==> src/rtl/operand_bank_pkg.sv <==
// operand_bank_pkg: shared bank state type and project default sizes
package operand_bank_pkg;
  localparam int DW_DEF = 4;
  localparam int DEPTH_DEF = 2;
  typedef enum logic [1:0] {EMPTY, FILLING, FULL} bank_state_e;
endpackage

==> src/rtl/operand_bank_if.sv <==
// operand_bank_if: load/flush/consume controls and bank status between front-end and bank
interface operand_bank_if
  import operand_bank_pkg::*;
#(
  parameter int DW = DW_DEF,
  parameter int DEPTH = DEPTH_DEF
);
  localparam int CW = $clog2(DEPTH + 1);
  logic load;
  logic clear;
  logic consume;
  logic [DW-1:0] in;
  logic [DEPTH*DW-1:0] operands;
  logic [CW-1:0] count;
  logic loaded;
  logic empty;
  logic ovf;
  modport master(output load, clear, consume, in, input operands, count, loaded, empty, ovf);
  modport slave(input load, clear, consume, in, output operands, count, loaded, empty, ovf);
endinterface

==> src/rtl/operand_slot.sv <==
// operand_slot: one operand register with write enable and synchronous clear
module operand_slot #(
  parameter int DW = 4
) (
  input  logic          clk,
  input  logic          rst,
  input  logic          clr,
  input  logic          we,
  input  logic [DW-1:0] d,
  output logic [DW-1:0] q
);
  logic [DW-1:0] q_q, q_d;
  // clear beats write; otherwise the slot holds its value
  always_comb q_d = clr ? '0 : we ? d : q_q;
  // slot register, active-low synchronous reset
  always_ff @(posedge clk) begin
    if (!rst) q_q <= '0;
    else q_q <= q_d;
  end
  assign q = q_q;
endmodule

==> src/rtl/operand_bank.sv <==
// operand_bank: fills DEPTH ordered operand slots, holds the full set until consumed
module operand_bank
  import operand_bank_pkg::*;
#(
  parameter int DW = DW_DEF,
  parameter int DEPTH = DEPTH_DEF
) (
  input logic clk,
  input logic rst,
  operand_bank_if.slave bus
);
  localparam int CW = $clog2(DEPTH + 1);
  bank_state_e state_q, state_d;
  logic [CW-1:0] count_q, count_d, wr_idx;
  logic ovf_q, ovf_d, wr_en, slot_clr;
  logic [DEPTH-1:0] we;
  // priority clear > consume > load; state follows the resulting count
  always_comb begin
    count_d = count_q;
    ovf_d = ovf_q;
    wr_en = 1'b0;
    wr_idx = count_q;
    slot_clr = 1'b0;
    if (bus.clear) begin
      count_d = '0;
      ovf_d = 1'b0;
      slot_clr = 1'b1;
    end else if (state_q == FULL && bus.consume) begin
      wr_en = bus.load;
      wr_idx = '0;
      count_d = bus.load ? CW'(1) : '0;
    end else if (bus.load) begin
      if (state_q == FULL) ovf_d = 1'b1;
      else begin
        wr_en = 1'b1;
        count_d = count_q + CW'(1);
      end
    end
    state_d = count_d == '0 ? EMPTY : count_d == CW'(DEPTH) ? FULL : FILLING;
  end
  // state, count and sticky overflow registers
  always_ff @(posedge clk) begin
    if (!rst) begin
      state_q <= EMPTY;
      count_q <= '0;
      ovf_q <= 1'b0;
    end else begin
      state_q <= state_d;
      count_q <= count_d;
      ovf_q <= ovf_d;
    end
  end
  for (genvar i = 0; i < DEPTH; i++) begin : g_slot
    assign we[i] = wr_en && wr_idx == CW'(i);
    operand_slot #(.DW(DW)) u_slot (
      .clk(clk),
      .rst(rst),
      .clr(slot_clr),
      .we(we[i]),
      .d(bus.in),
      .q(bus.operands[i*DW +: DW])
    );
  end
  assign bus.count = count_q;
  assign bus.loaded = state_q == FULL;
  assign bus.empty = state_q == EMPTY;
  assign bus.ovf = ovf_q;
endmodule

==> src/flat_wrapper.sv <==
// flat-port wrapper written by rule: the top's interface ports become plain ports
module operand_bank_flat import operand_bank_pkg::*;
#(
  parameter int DW = DW_DEF,
  parameter int DEPTH = DEPTH_DEF
)
  (clk, rst, bus_load, bus_clear, bus_consume, bus_in, bus_operands, bus_count, bus_loaded, bus_empty, bus_ovf);
  operand_bank_if #(.DW(DW), .DEPTH(DEPTH)) bus_i ();
  input logic clk;
  input logic rst;
  input wire logic [$bits(bus_i.load)-1:0] bus_load;
  input wire logic [$bits(bus_i.clear)-1:0] bus_clear;
  input wire logic [$bits(bus_i.consume)-1:0] bus_consume;
  input wire logic [$bits(bus_i.in)-1:0] bus_in;
  output wire logic [$bits(bus_i.operands)-1:0] bus_operands;
  output wire logic [$bits(bus_i.count)-1:0] bus_count;
  output wire logic [$bits(bus_i.loaded)-1:0] bus_loaded;
  output wire logic [$bits(bus_i.empty)-1:0] bus_empty;
  output wire logic [$bits(bus_i.ovf)-1:0] bus_ovf;
  assign bus_i.load = bus_load;
  assign bus_i.clear = bus_clear;
  assign bus_i.consume = bus_consume;
  assign bus_i.in = bus_in;
  assign bus_operands = bus_i.operands;
  assign bus_count = bus_i.count;
  assign bus_loaded = bus_i.loaded;
  assign bus_empty = bus_i.empty;
  assign bus_ovf = bus_i.ovf;
  operand_bank #(.DW(DW), .DEPTH(DEPTH)) u_core (.clk(clk), .rst(rst), .bus(bus_i));
endmodule
==> config.mk <==
export PLATFORM = asap7
export DESIGN_NAME = operand_bank_flat
export DESIGN_NICKNAME = d
export VERILOG_FILES = /design/src/rtl/operand_bank_pkg.sv /design/src/rtl/operand_bank_if.sv /design/src/rtl/operand_slot.sv /design/src/rtl/operand_bank.sv /design/src/flat_wrapper.sv
export SDC_FILE = /design/constraint.sdc
export NUM_CORES = 1
export LEC_CHECK = 0
export ABC_CLOCK_PERIOD_IN_PS = 420
export BUFFER_PORTS_ARGS = -buffer_cell BUFx2_ASAP7_75t_R
export CELL_PAD_IN_SITES_DETAIL_PLACEMENT = 0
export CELL_PAD_IN_SITES_GLOBAL_PLACEMENT = 2
export CORE_MARGIN = 2
export CORE_UTILIZATION = 31
export CORNER = WC
export CTS_CLUSTER_DIAMETER = 20
export DETAILED_ROUTE_END_ITERATION = 8
export GPL_TIMING_DRIVEN = 0
export PLACE_DENSITY = 0.81
export SYNTH_ARGS = -nofsm -noshare
export SYNTH_HDL_FRONTEND = slang
export SYNTH_SLANG_ARGS = --single-unit
==> constraint.sdc <==
# times in ps, capacitances in fF
create_clock -name clk -period 420 [get_ports clk]
set_clock_uncertainty 10 [all_clocks]
set_input_delay 0 -clock clk [delete_from_list [all_inputs] [get_ports clk]]
set_output_delay 0 -clock clk [all_outputs]
set_load 10 [all_outputs]
==> asap7_excerpts/config.mk <==
# From asap7/config.mk (excerpt)
# The design's config.mk overrides what is set with ?=.
export DONT_USE_CELLS          = *x1p*_ASAP7* *xp*_ASAP7*
export DONT_USE_CELLS          += SDF* ICG*
export IO_PLACER_H             ?= M4
export IO_PLACER_V             ?= M5
export PLACE_DENSITY ?= 0.60
export MIN_ROUTING_LAYER       ?= M2
export MIN_CLK_ROUTING_LAYER   ?= M4
export MAX_ROUTING_LAYER       ?= M7
==> asap7_excerpts/tech.lef <==
# From asap7/lef/asap7_tech_1x_201209.lef (excerpt)
LAYER M2
  TYPE ROUTING ;
  DIRECTION HORIZONTAL ;
  WIDTH 0.018 ;
  PITCH 0.045 0.036 ;
END M2
LAYER M3
  TYPE ROUTING ;
  DIRECTION VERTICAL ;
  PITCH 0.036 ;
  WIDTH 0.018 ;
END M3
LAYER M4
  TYPE ROUTING ;
  DIRECTION HORIZONTAL ;
  PITCH 0.048 ;
  WIDTH 0.024 ;
END M4
LAYER M5
  TYPE ROUTING ;
  DIRECTION VERTICAL ;
  PITCH 0.048 ;
  WIDTH 0.024 ;
END M5
LAYER M6
  TYPE ROUTING ;
  DIRECTION HORIZONTAL ;
  PITCH 0.064 ;
  WIDTH 0.032 ;
END M6
LAYER M7
  TYPE ROUTING ;
  DIRECTION VERTICAL ;
  PITCH 0.064 ;
  WIDTH 0.032 ;
  TYPE ROUTING ;
  DIRECTION VERTICAL ;
END M7
# From asap7/lef/asap7sc7p5t_28_R_1x_220121a.lef (excerpt)
SITE asap7sc7p5t
  CLASS CORE ;
  SIZE 0.054 BY 0.270 ;
END asap7sc7p5t
==> asap7_excerpts/setRC.tcl <==
# From asap7/setRC.tcl (excerpt)
# Resistance in kohm and capacitance in fF, per um of wire. Final timing uses extracted values instead.
set_layer_rc -layer M2 -resistance 4.62311E-02 -capacitance 1.84542E-01
set_layer_rc -layer M3 -resistance 3.63251E-02 -capacitance 1.53955E-01
set_layer_rc -layer M4 -resistance 2.03083E-02 -capacitance 1.89434E-01
set_layer_rc -layer M5 -resistance 1.93005E-02 -capacitance 1.71593E-01
set_layer_rc -layer M6 -resistance 1.18619E-02 -capacitance 1.76146E-01
set_layer_rc -layer M7 -resistance 1.25311E-02 -capacitance 1.47030E-01
set_wire_rc -signal -resistance 3.23151E-02 -capacitance 1.73323E-01
set_wire_rc -clock -resistance 5.13971E-02 -capacitance 1.44549E-01
==> asap7_excerpts/cells.lib <==
/* Parts of the Liberty data used for synthesis and timing (excerpt, values as in the source).
   Cells: for some kinds of gate, the type with the most instances after synthesis (run 1). It also
   covers part of the worst setup path after layout (run 1). Delay tables are given for some arcs of
   that path. Where several tables fit an arc's edges, the slowest sets its delay; tables that set
   no delay on this path are left out. Units and nominal conditions, the same in each file, are
   given once. Other cells, attributes and tables are omitted. */
/* asap7/lib/NLDM/asap7sc7p5t_INVBUF_RVT_SS_nldm_220122.lib.gz */
library (asap7sc7p5t_INVBUF_RVT_SS_nldm_211120) {
  delay_model : table_lookup;
  capacitive_load_unit (1,ff);
  leakage_power_unit : "1pW";
  time_unit : "1ps";
  voltage_unit : "1V";
  nom_temperature : 100;
  nom_voltage : 0.63;
  operating_conditions (PVT_0P63V_100C) {
    process : 1;
    temperature : 100;
    voltage : 0.63;
  }
  cell (INVx1_ASAP7_75t_R) {
    area : 0.04374;
    leakage_power () {
      value : 707.158;
    }
    pin (Y) {
      direction : output;
      function : "!A";
      max_capacitance : 46.08;
    }
    pin (A) {
      direction : input;
      capacitance : 0.578766;
    }
  }
}
/* asap7/lib/NLDM/asap7sc7p5t_OA_RVT_SS_nldm_211120.lib.gz */
library (asap7sc7p5t_OA_RVT_SS_nldm_211120) {
  lu_table_template (delay_template_7x7_x1) {
    variable_1 : input_net_transition;
    variable_2 : total_output_net_capacitance;
  }
  cell (OA211x2_ASAP7_75t_R) {
    area : 0.11664;
    leakage_power () {
      value : 2244.72;
    }
    pin (Y) {
      direction : output;
      function : "(A1 * B * C) + (A2 * B * C)";
      max_capacitance : 92.16;
      timing () {
        related_pin : "B";
        timing_sense : positive_unate;
        timing_type : combinational;
        when : "(A1 * A2 * C)";
        cell_fall (delay_template_7x7_x1) {
          index_1 ("5, 10, 20, 40, 80, 160, 320");
          index_2 ("1.44, 2.88, 5.76, 11.52, 23.04, 46.08, 92.16");
          values ( \
            "52.6754, 58.8834, 68.6641, 84.8274, 114.046, 170.411, 282.341", \
            "54.3689, 60.5942, 70.3764, 86.6268, 115.854, 172.225, 284.156", \
            "57.5715, 63.7942, 73.5612, 89.8033, 119.07, 175.448, 287.356", \
            "64.5959, 70.8144, 80.6286, 96.8584, 126.142, 182.533, 294.458", \
            "79.7972, 85.8514, 95.6142, 111.83, 141.093, 197.478, 309.389", \
            "105.545, 112.206, 122.343, 138.857, 168.102, 224.511, 336.308", \
            "141.372, 148.87, 160.256, 177.742, 207.79, 264.297, 376.009" \
          );
        }
      }
    }
    pin (A1) {
      direction : input;
      capacitance : 0.452518;
    }
    pin (A2) {
      direction : input;
      capacitance : 0.481403;
    }
    pin (B) {
      direction : input;
      capacitance : 0.364942;
    }
    pin (C) {
      direction : input;
      capacitance : 0.375156;
    }
  }
}
/* asap7/lib/NLDM/asap7sc7p5t_SEQ_RVT_SS_nldm_220123.lib */
library (asap7sc7p5t_SEQ_RVT_SS_nldm_220123) {
  cell (DFFHQNx1_ASAP7_75t_R) {
    area : 0.2916;
    leakage_power () {
      value : 3148.24;
    }
    pin (QN) {
      direction : output;
      function : "IQN";
      max_capacitance : 46.08;
    }
    pin (CLK) {
      direction : input;
      capacitance : 0.446638;
    }
    pin (D) {
      direction : input;
      capacitance : 0.524726;
    }
    ff (IQN,IQNN) {
      clocked_on : "CLK";
      next_state : "!D";
    }
  }
}
/* asap7/lib/NLDM/asap7sc7p5t_SIMPLE_RVT_SS_nldm_211120.lib.gz */
library (asap7sc7p5t_SIMPLE_RVT_SS_nldm_211120) {
  lu_table_template (delay_template_7x7_x1) {
    variable_1 : input_net_transition;
    variable_2 : total_output_net_capacitance;
  }
  cell (AND4x1_ASAP7_75t_R) {
    area : 0.10206;
    pin (Y) {
      direction : output;
      function : "(A * B * C * D)";
      max_capacitance : 46.08;
      timing () {
        related_pin : "C";
        timing_sense : positive_unate;
        timing_type : combinational;
        cell_fall (delay_template_7x7_x1) {
          index_1 ("5, 10, 20, 40, 80, 160, 320");
          index_2 ("0.72, 1.44, 2.88, 5.76, 11.52, 23.04, 46.08");
          values ( \
            "22.6519, 26.7216, 34.0839, 48.243, 76.2121, 131.969, 243.298", \
            "24.339, 28.4065, 35.7781, 49.94, 77.9159, 133.676, 245.007", \
            "27.9816, 32.0634, 39.4508, 53.6015, 81.5833, 137.347, 248.682", \
            "34.5392, 38.6441, 46.0417, 60.2272, 88.2328, 143.993, 255.346", \
            "43.6146, 47.969, 55.5825, 69.9271, 97.85, 153.642, 264.991", \
            "55.2018, 60.0129, 67.9671, 82.3608, 110.493, 166.319, 277.633", \
            "69.2628, 74.4696, 83.0468, 97.6441, 125.8, 181.716, 293.238" \
          );
        }
      }
    }
    pin (A) {
      direction : input;
      capacitance : 0.553061;
    }
    pin (B) {
      direction : input;
      capacitance : 0.510941;
    }
    pin (C) {
      direction : input;
      capacitance : 0.507309;
    }
    pin (D) {
      direction : input;
      capacitance : 0.526481;
    }
  }
  cell (OR3x1_ASAP7_75t_R) {
    area : 0.08748;
    pin (Y) {
      direction : output;
      function : "(A) + (B) + (C)";
      max_capacitance : 46.08;
      timing () {
        related_pin : "B";
        timing_sense : positive_unate;
        timing_type : combinational;
        cell_fall (delay_template_7x7_x1) {
          index_1 ("5, 10, 20, 40, 80, 160, 320");
          index_2 ("0.72, 1.44, 2.88, 5.76, 11.52, 23.04, 46.08");
          values ( \
            "42.4077, 47.9222, 56.9502, 72.4398, 101.04, 156.972, 268.35", \
            "43.5176, 49.032, 58.0555, 73.559, 102.169, 158.074, 269.471", \
            "45.6194, 51.1394, 60.1678, 75.676, 104.29, 160.214, 271.598", \
            "49.9718, 55.5064, 64.4964, 80.0209, 108.62, 164.55, 275.939", \
            "57.4705, 63.2275, 72.5394, 88.192, 116.881, 172.776, 284.184", \
            "68.266, 74.3146, 83.9435, 100.062, 129.31, 185.488, 296.961", \
            "84.5039, 91.0734, 101.278, 117.925, 147.395, 203.894, 316.015" \
          );
        }
      }
    }
    pin (A) {
      direction : input;
      capacitance : 0.549179;
    }
    pin (B) {
      direction : input;
      capacitance : 0.510903;
    }
    pin (C) {
      direction : input;
      capacitance : 0.511424;
    }
  }
}
# [The excerpt's cells in the synthesized netlist (run 1)]
[synth_cells_by_type] cell_type="INVx1" n=14 area_um2=0.612
[synth_cells_by_type] cell_type="DFFHQNx1" n=13 area_um2=3.791
[synth_cells_by_type] cell_type="OA211x2" n=6 area_um2=0.700
[synth_cells_by_type] cell_type="OR3x1" n=6 area_um2=0.525
[synth_cells_by_type] cell_type="AND4x1" n=1 area_um2=0.102
[synth_cells_by_type] cell_type="types not in the excerpt (15)" n=38 area_um2=4.068
[synth_cells_by_type] cell_type="total" n=78 area_um2=9.798

# [Worst setup path after layout (run 1), arc by arc]
# With extracted wires. A load is pins plus wire; the timer also models wire resistance, so a delay can differ from the table's value at that load.
[layout_path_start] path_type="register to register" launch_clk_at_ps=62.3
[layout_path_arcs] cell_type="DFFHQNx1" arc="CLK->QN" edges="rise->fall" wire_delay_in_ps=0.0 input_transition_ps=38.0 fanout=5 output_load_fF=4.66 cell_delay_ps=113.5 t_out_ps=175.9
[layout_path_arcs] cell_type="OR2x4" arc="A->Y" edges="fall->fall" wire_delay_in_ps=0.3 input_transition_ps=74.9 fanout=1 output_load_fF=0.59 cell_delay_ps=62.4 t_out_ps=238.6
[layout_path_arcs] cell_type="AND4x1" arc="C->Y" edges="fall->fall" wire_delay_in_ps=0.0 input_transition_ps=19.6 fanout=1 output_load_fF=0.78 cell_delay_ps=28.1 t_out_ps=266.8
[layout_path_arcs] cell_type="OR3x1" arc="B->Y" edges="fall->fall" wire_delay_in_ps=0.1 input_transition_ps=14.4 fanout=3 output_load_fF=2.58 cell_delay_ps=57.0 t_out_ps=323.8
[layout_path_arcs] cell_type="OA211x2" arc="B->Y" edges="fall->fall" wire_delay_in_ps=0.2 input_transition_ps=38.1 fanout=1 output_load_fF=1.29 cell_delay_ps=63.2 t_out_ps=387.3
[layout_path_arcs] cell_type="BUFx6f" arc="A->Y" edges="fall->fall" wire_delay_in_ps=0.1 input_transition_ps=23.2 fanout=1 output_load_fF=0.61 cell_delay_ps=27.2 t_out_ps=414.6
[layout_path_end] arrival_ps=414.7 required_time_ps=476.8 path_slack_ps=62.1

==> qor.csv, run 1 <==
stage;metric;value;unit
clock_tree;Root Buffer;BUFx2;
cells_and_area;fill cell count;175;
timing;WHS;3.59;ps
timing;minimum clock period;358;ps
status;status;completed;
power_and_ir_drop;Sw Share;28.3;%
job;max cap viols;0;
cells_and_area;most common cell after layout, fill and taps aside;BUFx2;
clock_tree;Worst-Skew Late Latency;62;ps
floorplanning;DIE WIDTH;9.62;um
clock_tree;CTS buffer count;3;
clock_tree;CTS tree;built;
timing;RSZ-0062 raised after global routing;no;
placed_design;Post-DP Area;12.5;sq um
global_route;largest net degree at the start of global routing;11;
floorplanning;core area;30.0;sq um
floorplanning;die area;92.6;sq um
setup_path;Max Fanout on Critical Path;5;
power_and_ir_drop;clock group share of total power;30.1;%
cells_and_area;Final Non-Filler Cells;153;
min_path;Hold WC Path Type;input pin to register;
placed_design;Placed Instances;139;
cells_and_area;diode count;0;
setup_path;crit path cell chain;OR2x4, AND4x1, OR3x1, OA211x2, BUFx6f;
global_route;vias in the first global route;744;
setup_path;slowest cell on the critical path;DFFHQNx1;
placed_design;Post-DP HPWL;165;um
route;Detailed Routing Iterations Pass 1;2;
setup_path;Largest delay share family, worst path;simple AND/OR/NAND/NOR gates;
timing;Final Cycle Share;85.2;%
timing;Worst Setup Slack, final;62.1;ps
floorplanning;cell row count;20;
cells_and_area;flip-flop and latch area;3.79;sq um
setup_path;Arr. time, crit path;415;ps
power_and_ir_drop;static leakage;199;nW
cells_and_area;most frequent cells in the layout;BUFx2 (35), INVx1 (14), DFFHQNx1 (13);
timing;final count of pins violating max slew;0;
timing;Worst Max-Slew Pin Slew;85.6;ps
power_and_ir_drop;Tot Pwr;0.0577;mW
route;Wirelength per Cell;1.37;um
global_route;first-pass GRT wire length;339;um
route;total wire length;210;um
clock_tree;# clock sinks;13;
clock_tree;Post-CTS Hold Fix Bufs;10;
global_route;Congestion Overflow GR;0;
setup_path;CP Class;register to register;
synthesis;Syn Inst Count;78;
setup_path;WP data required;477;ps
route;via count;768;
setup_path;R2R Setup Slk;62;ps
power_and_ir_drop;NetSw;0.0163;mW
setup_path;Crit. End Element;register;
cells_and_area;Area growth syn-to-layout;37.9;%
clock_tree;Reg clk slew, reported paths;38;ps
synthesis;mean post-synth cell area;0.126;sq um
setup_path;startpoint types;register;
timing;Setup TNS Final;0;ps
timing;endpoints failing setup;0;
timing;count of final hold-check violations;0;
placed_design;routability cong.;0.478;
floorplanning;Initial Util;32.6;%
placed_design;dpl ws;63.6;ps
synthesis;Mapped Area;9.80;sq um
route;antenna viol nets, final;0;
power_and_ir_drop;Pwr Density;4270;nW/um^2
cells_and_area;share of post-route cells with drive strength above 1;50.4;%
synthesis;Cell variety after synth;20;
placed_design;IO buf count;21;
global_route;GRT Overall Usage;2.92;%
clock_tree;H-tree level count;1;
synthesis;#FFs+latches synth;13;
synthesis;Ys Warns;1;
floorplanning;I/O pin count;22;
synthesis;share of the yosys chip area belonging to registers;38.7;%
timing;Fmax;2790;MHz
route;DRC viols;0;
setup_path;Worst Path Buf+Inv;1;
timing;Slew HR;73.3;%
clock_tree;postcts setup bufs;0;
route;Detailed Route Iter0 Violations;5;
synthesis;Post-Syn Nets;87;
clock_tree;Clock Tree Buf Depth;2;
setup_path;largest stage delay on the critical path;114;ps
cells_and_area;area of the multi-input gates;4.49;sq um
power_and_ir_drop;Int Power;0.0412;mW
cells_and_area;nets@finish;123;
power_and_ir_drop;peak supply drop;1.92;mV
power_and_ir_drop;part of the power in registers;52.0;%
route;Vias/cell;5.02;
floorplanning;Die Y;9.62;um
cells_and_area;fin area;13.5;sq um
power_and_ir_drop;combinational share of power;17.9;%
clock_tree;post_cts resized;0;
cells_and_area;Final Core Density;45.0;%
synthesized netlist by cell type, drive strengths merged:
| cell type | count | area (sq um) |
|---|---|---|
| OR2 | 1 | 0.117 |
| BUF | 5 | 0.729 |
| AND4 | 1 | 0.102 |
| AND5 | 4 | 0.467 |
| OA211 | 6 | 0.700 |
| NAND3 | 1 | 0.160 |
| NOR2 | 4 | 0.350 |
| OR3 | 6 | 0.525 |
| NAND2 | 2 | 0.175 |
| OR4 | 1 | 0.117 |
| OA21 | 2 | 0.204 |
| DFFHQN | 13 | 3.79 |
| INV | 16 | 0.787 |
| AOI211 | 1 | 0.175 |
| AO21 | 5 | 0.437 |
| AO32 | 1 | 0.117 |
| AND2 | 5 | 0.496 |
| AND3 | 4 | 0.350 |
cell families after synthesis:
group           after synthesis  share of synthesized area [%]
flops                        13                           38.7
simple gates                 29                           29.2
compound gates               15                           16.7
buf+inv                      21                           15.5
routing by layer:
layer	global-route usage, %	wire (um)	part of all wire (%)
M7	0	0	0
M6	0	0	0
M4	1.17	17	8.1
M2	5.89	83	40
M5	2.10	16	7.6
M3	5.26	92	44
worst paths after layout:
path                                                   start                            to  cells after the start
worst max-delay path                     u_core.bus.count[0]             u_core.state_q[1]                      5
worst min-delay path                                     rst           u_core.bus.count[0]                      4
worst max register to register           u_core.bus.count[0]             u_core.state_q[1]                      5
worst min register to register  u_core.g_slot[0].u_slot.q[0]  u_core.g_slot[0].u_slot.q[0]                      3
flip-flops by register name, summed over array words and instances (netlist names):
register                flops
u_core.g_slot.u_slot.q      8
u_core.bus.ovf              1
u_core.bus.count            2
u_core.state_q              2
area by class of cell:
class / instances / area share [%]
Buffer: 5 / 5.39
Sequential cell: 13 / 28.0
Timing Repair Buffer: 31 / 16.7
Tap cell: 40 / 8.63
Clock buffer: 4 / 2.16
Multi-Input combinational cell: 44 / 33.2
Inverter: 16 / 5.83
worst min-delay path, cell delays in order:
cell	delay, ps
BUFx2	23
BUFx2	36
INVx1	22
NOR2x1	19
power groups by stage:
stage	registers (mW)	logic (mW)	clock network (mW)
after global routing	0.0300	0.0109	0.0185
final	0.0300	0.0103	0.0174
after global placement	0.0312	0.00932	0
after floorplan	0.0312	0.00652	0
after detailed placement	0.0312	0.00929	0
after CTS	0.0300	0.0104	0.0176
Power figures use the tool's default switching activity.
==> run 2, diff against run 1 <==
--- a/config.mk
+++ b/config.mk
@@ -7,10 +7,8 @@
 export LEC_CHECK = 0
 export ABC_CLOCK_PERIOD_IN_PS = 420
 export BUFFER_PORTS_ARGS = -buffer_cell BUFx2_ASAP7_75t_R
-export CELL_PAD_IN_SITES_DETAIL_PLACEMENT = 0
-export CELL_PAD_IN_SITES_GLOBAL_PLACEMENT = 2
 export CORE_MARGIN = 2
-export CORE_UTILIZATION = 31
+export CORE_UTILIZATION = 50
 export CORNER = WC
 export CTS_CLUSTER_DIAMETER = 20
 export DETAILED_ROUTE_END_ITERATION = 8
==> run 2 against run 1 <==
Compared with the run above: core utilization increased by 29 points; clock-buffer cell count is the same; cell count is 7.2% lower; non-clock buffer count is 1 lower; cell area is 2.7% lower; total power is 1.2% lower; die area shrank 23%; critical path depth is the same; register-to-register slack worse by 5 ps; sequential power barely moved; clock power shrank 4%; routed wire length decreased by 3.8%; critical endpoint unchanged; largest cell class unchanged.
==> qor.csv, run 2 (synthesis results as in run 1) <==
stage;metric;value;unit;change
status;status;completed;;
timing;Worst Max-Slew Pin Slew;89.3;ps;+3.73 ps
power_and_ir_drop;Sw Share;27.6;%;-0.73 points
route;total wire length;202;um;-3.8%
clock_tree;Worst-Skew Late Latency;61;ps;-2 ps
global_route;GRT Overall Usage;3.72;%;+0.80 points
route;via count;797;;+3.8%
cells_and_area;flip-flop and latch area;3.79;sq um;unchanged
timing;Fmax;2760;MHz;-1.4%
setup_path;slowest cell on the critical path;DFFHQNx1;;
setup_path;CP Class;register to register;;
route;Vias/cell;5.61;;+12%
timing;Final Cycle Share;86.4;%;+1.2 points
clock_tree;CTS buffer count;3;;unchanged
setup_path;largest stage delay on the critical path;114;ps;about the same
setup_path;Largest delay share family, worst path;simple AND/OR/NAND/NOR gates;;
clock_tree;postcts setup bufs;0;;unchanged
clock_tree;Reg clk slew, reported paths;37;ps;about the same
route;DRC viols;0;;unchanged
power_and_ir_drop;part of the power in registers;52.7;%;+0.7 points
floorplanning;die area;71.0;sq um;-23%
cells_and_area;share of post-route cells with drive strength above 1;50.0;%;-0.44 points
power_and_ir_drop;NetSw;0.0157;mW;-3.7%
clock_tree;# clock sinks;13;;unchanged
timing;final count of pins violating max slew;0;;unchanged
power_and_ir_drop;combinational share of power;17.9;%;about the same
floorplanning;core area;17.7;sq um;-41%
floorplanning;I/O pin count;22;;unchanged
setup_path;Arr. time, crit path;417;ps;+3 ps
floorplanning;Initial Util;55.3;%;+23 points
power_and_ir_drop;peak supply drop;1.55;mV;-19%
route;antenna viol nets, final;0;;unchanged
setup_path;critical path depth;5;;unchanged
min_path;Hold WC Path Type;input pin to register;;
clock_tree;Root Buffer;BUFx2;;
cells_and_area;flip-flop count of the largest register after layout;8;;unchanged
cells_and_area;nets@finish;122;;-0.81%
cells_and_area;fill cell count;101;;-42%
global_route;largest net degree at the start of global routing;11;;unchanged
cells_and_area;most frequent cells in the layout;BUFx2 (34), INVx1 (14), DFFHQNx1 (13);;
timing;minimum clock period;363;ps;+4.91 ps
timing;Setup TNS Final;0;ps;unchanged
global_route;vias in the first global route;753;;+1.2%
timing;endpoints failing setup;0;;unchanged
route;Detailed Routing Iterations Pass 1;3;;+1
clock_tree;Clock Tree Buf Depth;2;;unchanged
placed_design;Post-DP HPWL;158;um;-4.1%
placed_design;IO buf count;21;;unchanged
clock_tree;H-tree level count;1;;unchanged
timing;RSZ-0062 raised after global routing;no;;
power_and_ir_drop;clock group share of total power;29.3;%;-0.8 points
setup_path;startpoint types;register;;
setup_path;Max Fanout on Critical Path;5;;unchanged
floorplanning;cell row count;15;;-25%
placed_design;dpl ws;60.7;ps;-2.84 ps
global_route;Congestion Overflow GR;0;;unchanged
placed_design;routability cong.;0.521;;+9.2%
cells_and_area;diode count;0;;unchanged
setup_path;WP data required;475;ps;-2 ps
setup_path;Worst Path Buf+Inv;1;;unchanged
floorplanning;DIE WIDTH;8.43;um;-12%
cells_and_area;Area growth syn-to-layout;34.2;%;
global_route;first-pass GRT wire length;330;um;-2.7%
cells_and_area;area of the multi-input gates;4.49;sq um;unchanged
timing;Slew HR;72.1;%;-1.2 points
power_and_ir_drop;Pwr Density;4340;nW/um^2;+1.6%
power_and_ir_drop;static leakage;198;nW;-0.47%
timing;Worst Setup Slack, final;57.2;ps;-4.91 ps
job;max cap viols;0;;unchanged
timing;WHS;8.97;ps;+5.38 ps
route;Detailed Route Iter0 Violations;43;;+38
route;Wirelength per Cell;1.42;um;+3.6%
clock_tree;CTS tree;built;;
power_and_ir_drop;Int Power;0.0411;mW;-0.15%
setup_path;crit path cell chain;OR2x4, AND4x1, OR3x1, OA211x2, BUFx6f;;
setup_path;Crit. End Element;register;;
timing;count of final hold-check violations;0;;unchanged
setup_path;worst-case reg-to-reg path depth;5;;unchanged
floorplanning;Die Y;8.43;um;-12%
min_path;hold path depth;4;;unchanged
cells_and_area;most common cell after layout, fill and taps aside;BUFx2;;
run 2: cell types whose count changed in the layout (fill, tap and decap cells not counted):
cell	before	now
BUFx2	35	34
run 2: layout make-up:
cell class              instances  share of cell area [%]
plain buffers                   5                    5.54
clock buffers                   4                    2.22
flip-flops and latches         13                    28.8
well taps                      30                    6.65
repair buffers                 30                    16.6
multi-input cells              44                    34.1
inverters                      16                    5.99
run 2: routing by layer:
| layer | GRT usage (%) | wire, um | part of all wire, % |
|---|---|---|---|
| M2 | 7.16 | 74 | 37 |
| M3 | 6.50 | 82 | 41 |
| M4 | 2.66 | 27 | 13 |
| M5 | 2.15 | 17 | 8.4 |
| M6 | 0 | 0 | 0 |
| M7 | 0 | 0 | 0 |
run 2: timing repair:
item / CTS / global route
hold buffers: 9 / 0
gates resized for setup: 0 / 0
endpoints found under the hold margin: 8 / 0
run 2: final timing paths:
path                                                    from                            to  slack, ps
worst max-delay path                     u_core.bus.count[0]             u_core.state_q[1]         57
worst min-delay path                               bus_in[3]  u_core.g_slot[0].u_slot.q[3]          9
worst max register to register           u_core.bus.count[0]             u_core.state_q[1]         57
worst min register to register  u_core.g_slot[0].u_slot.q[0]  u_core.g_slot[0].u_slot.q[0]        106
run 2: per-stage QoR:
| stage | utilization [%] | std cells | power (mW) | instance area (sq um) |
|---|---|---|---|---|
| global placement | 68.9 | 129 | 0.0404 | 12.2 |
| detailed placement | 68.9 | 129 | 0.0405 | 12.2 |
| global route | 74.2 | 142 | 0.0589 | 13.2 |
| finish | 74.2 | 142 | 0.0571 | 13.2 |
| floorplan | - | 78 | 0.0377 | 9.80 |
| CTS | 74.2 | 142 | 0.0573 | 13.2 |
run 2: worst register-to-register path: stages (launching register included):
cell      delay, ps
DFFHQNx1        114
OR2x4            64
AND4x1           27
OR3x1            58
OA211x2          65
BUFx6f           27
run 2: power groups by stage:
stage | logic [mW] | clock network, mW | registers [mW]
global route | 0.0107 | 0.0182 | 0.0301
CTS | 0.0103 | 0.0169 | 0.0301
global placement | 0.00918 | 0 | 0.0312
finish | 0.0102 | 0.0167 | 0.0301
floorplan | 0.00652 | 0 | 0.0312
detailed placement | 0.00928 | 0 | 0.0312
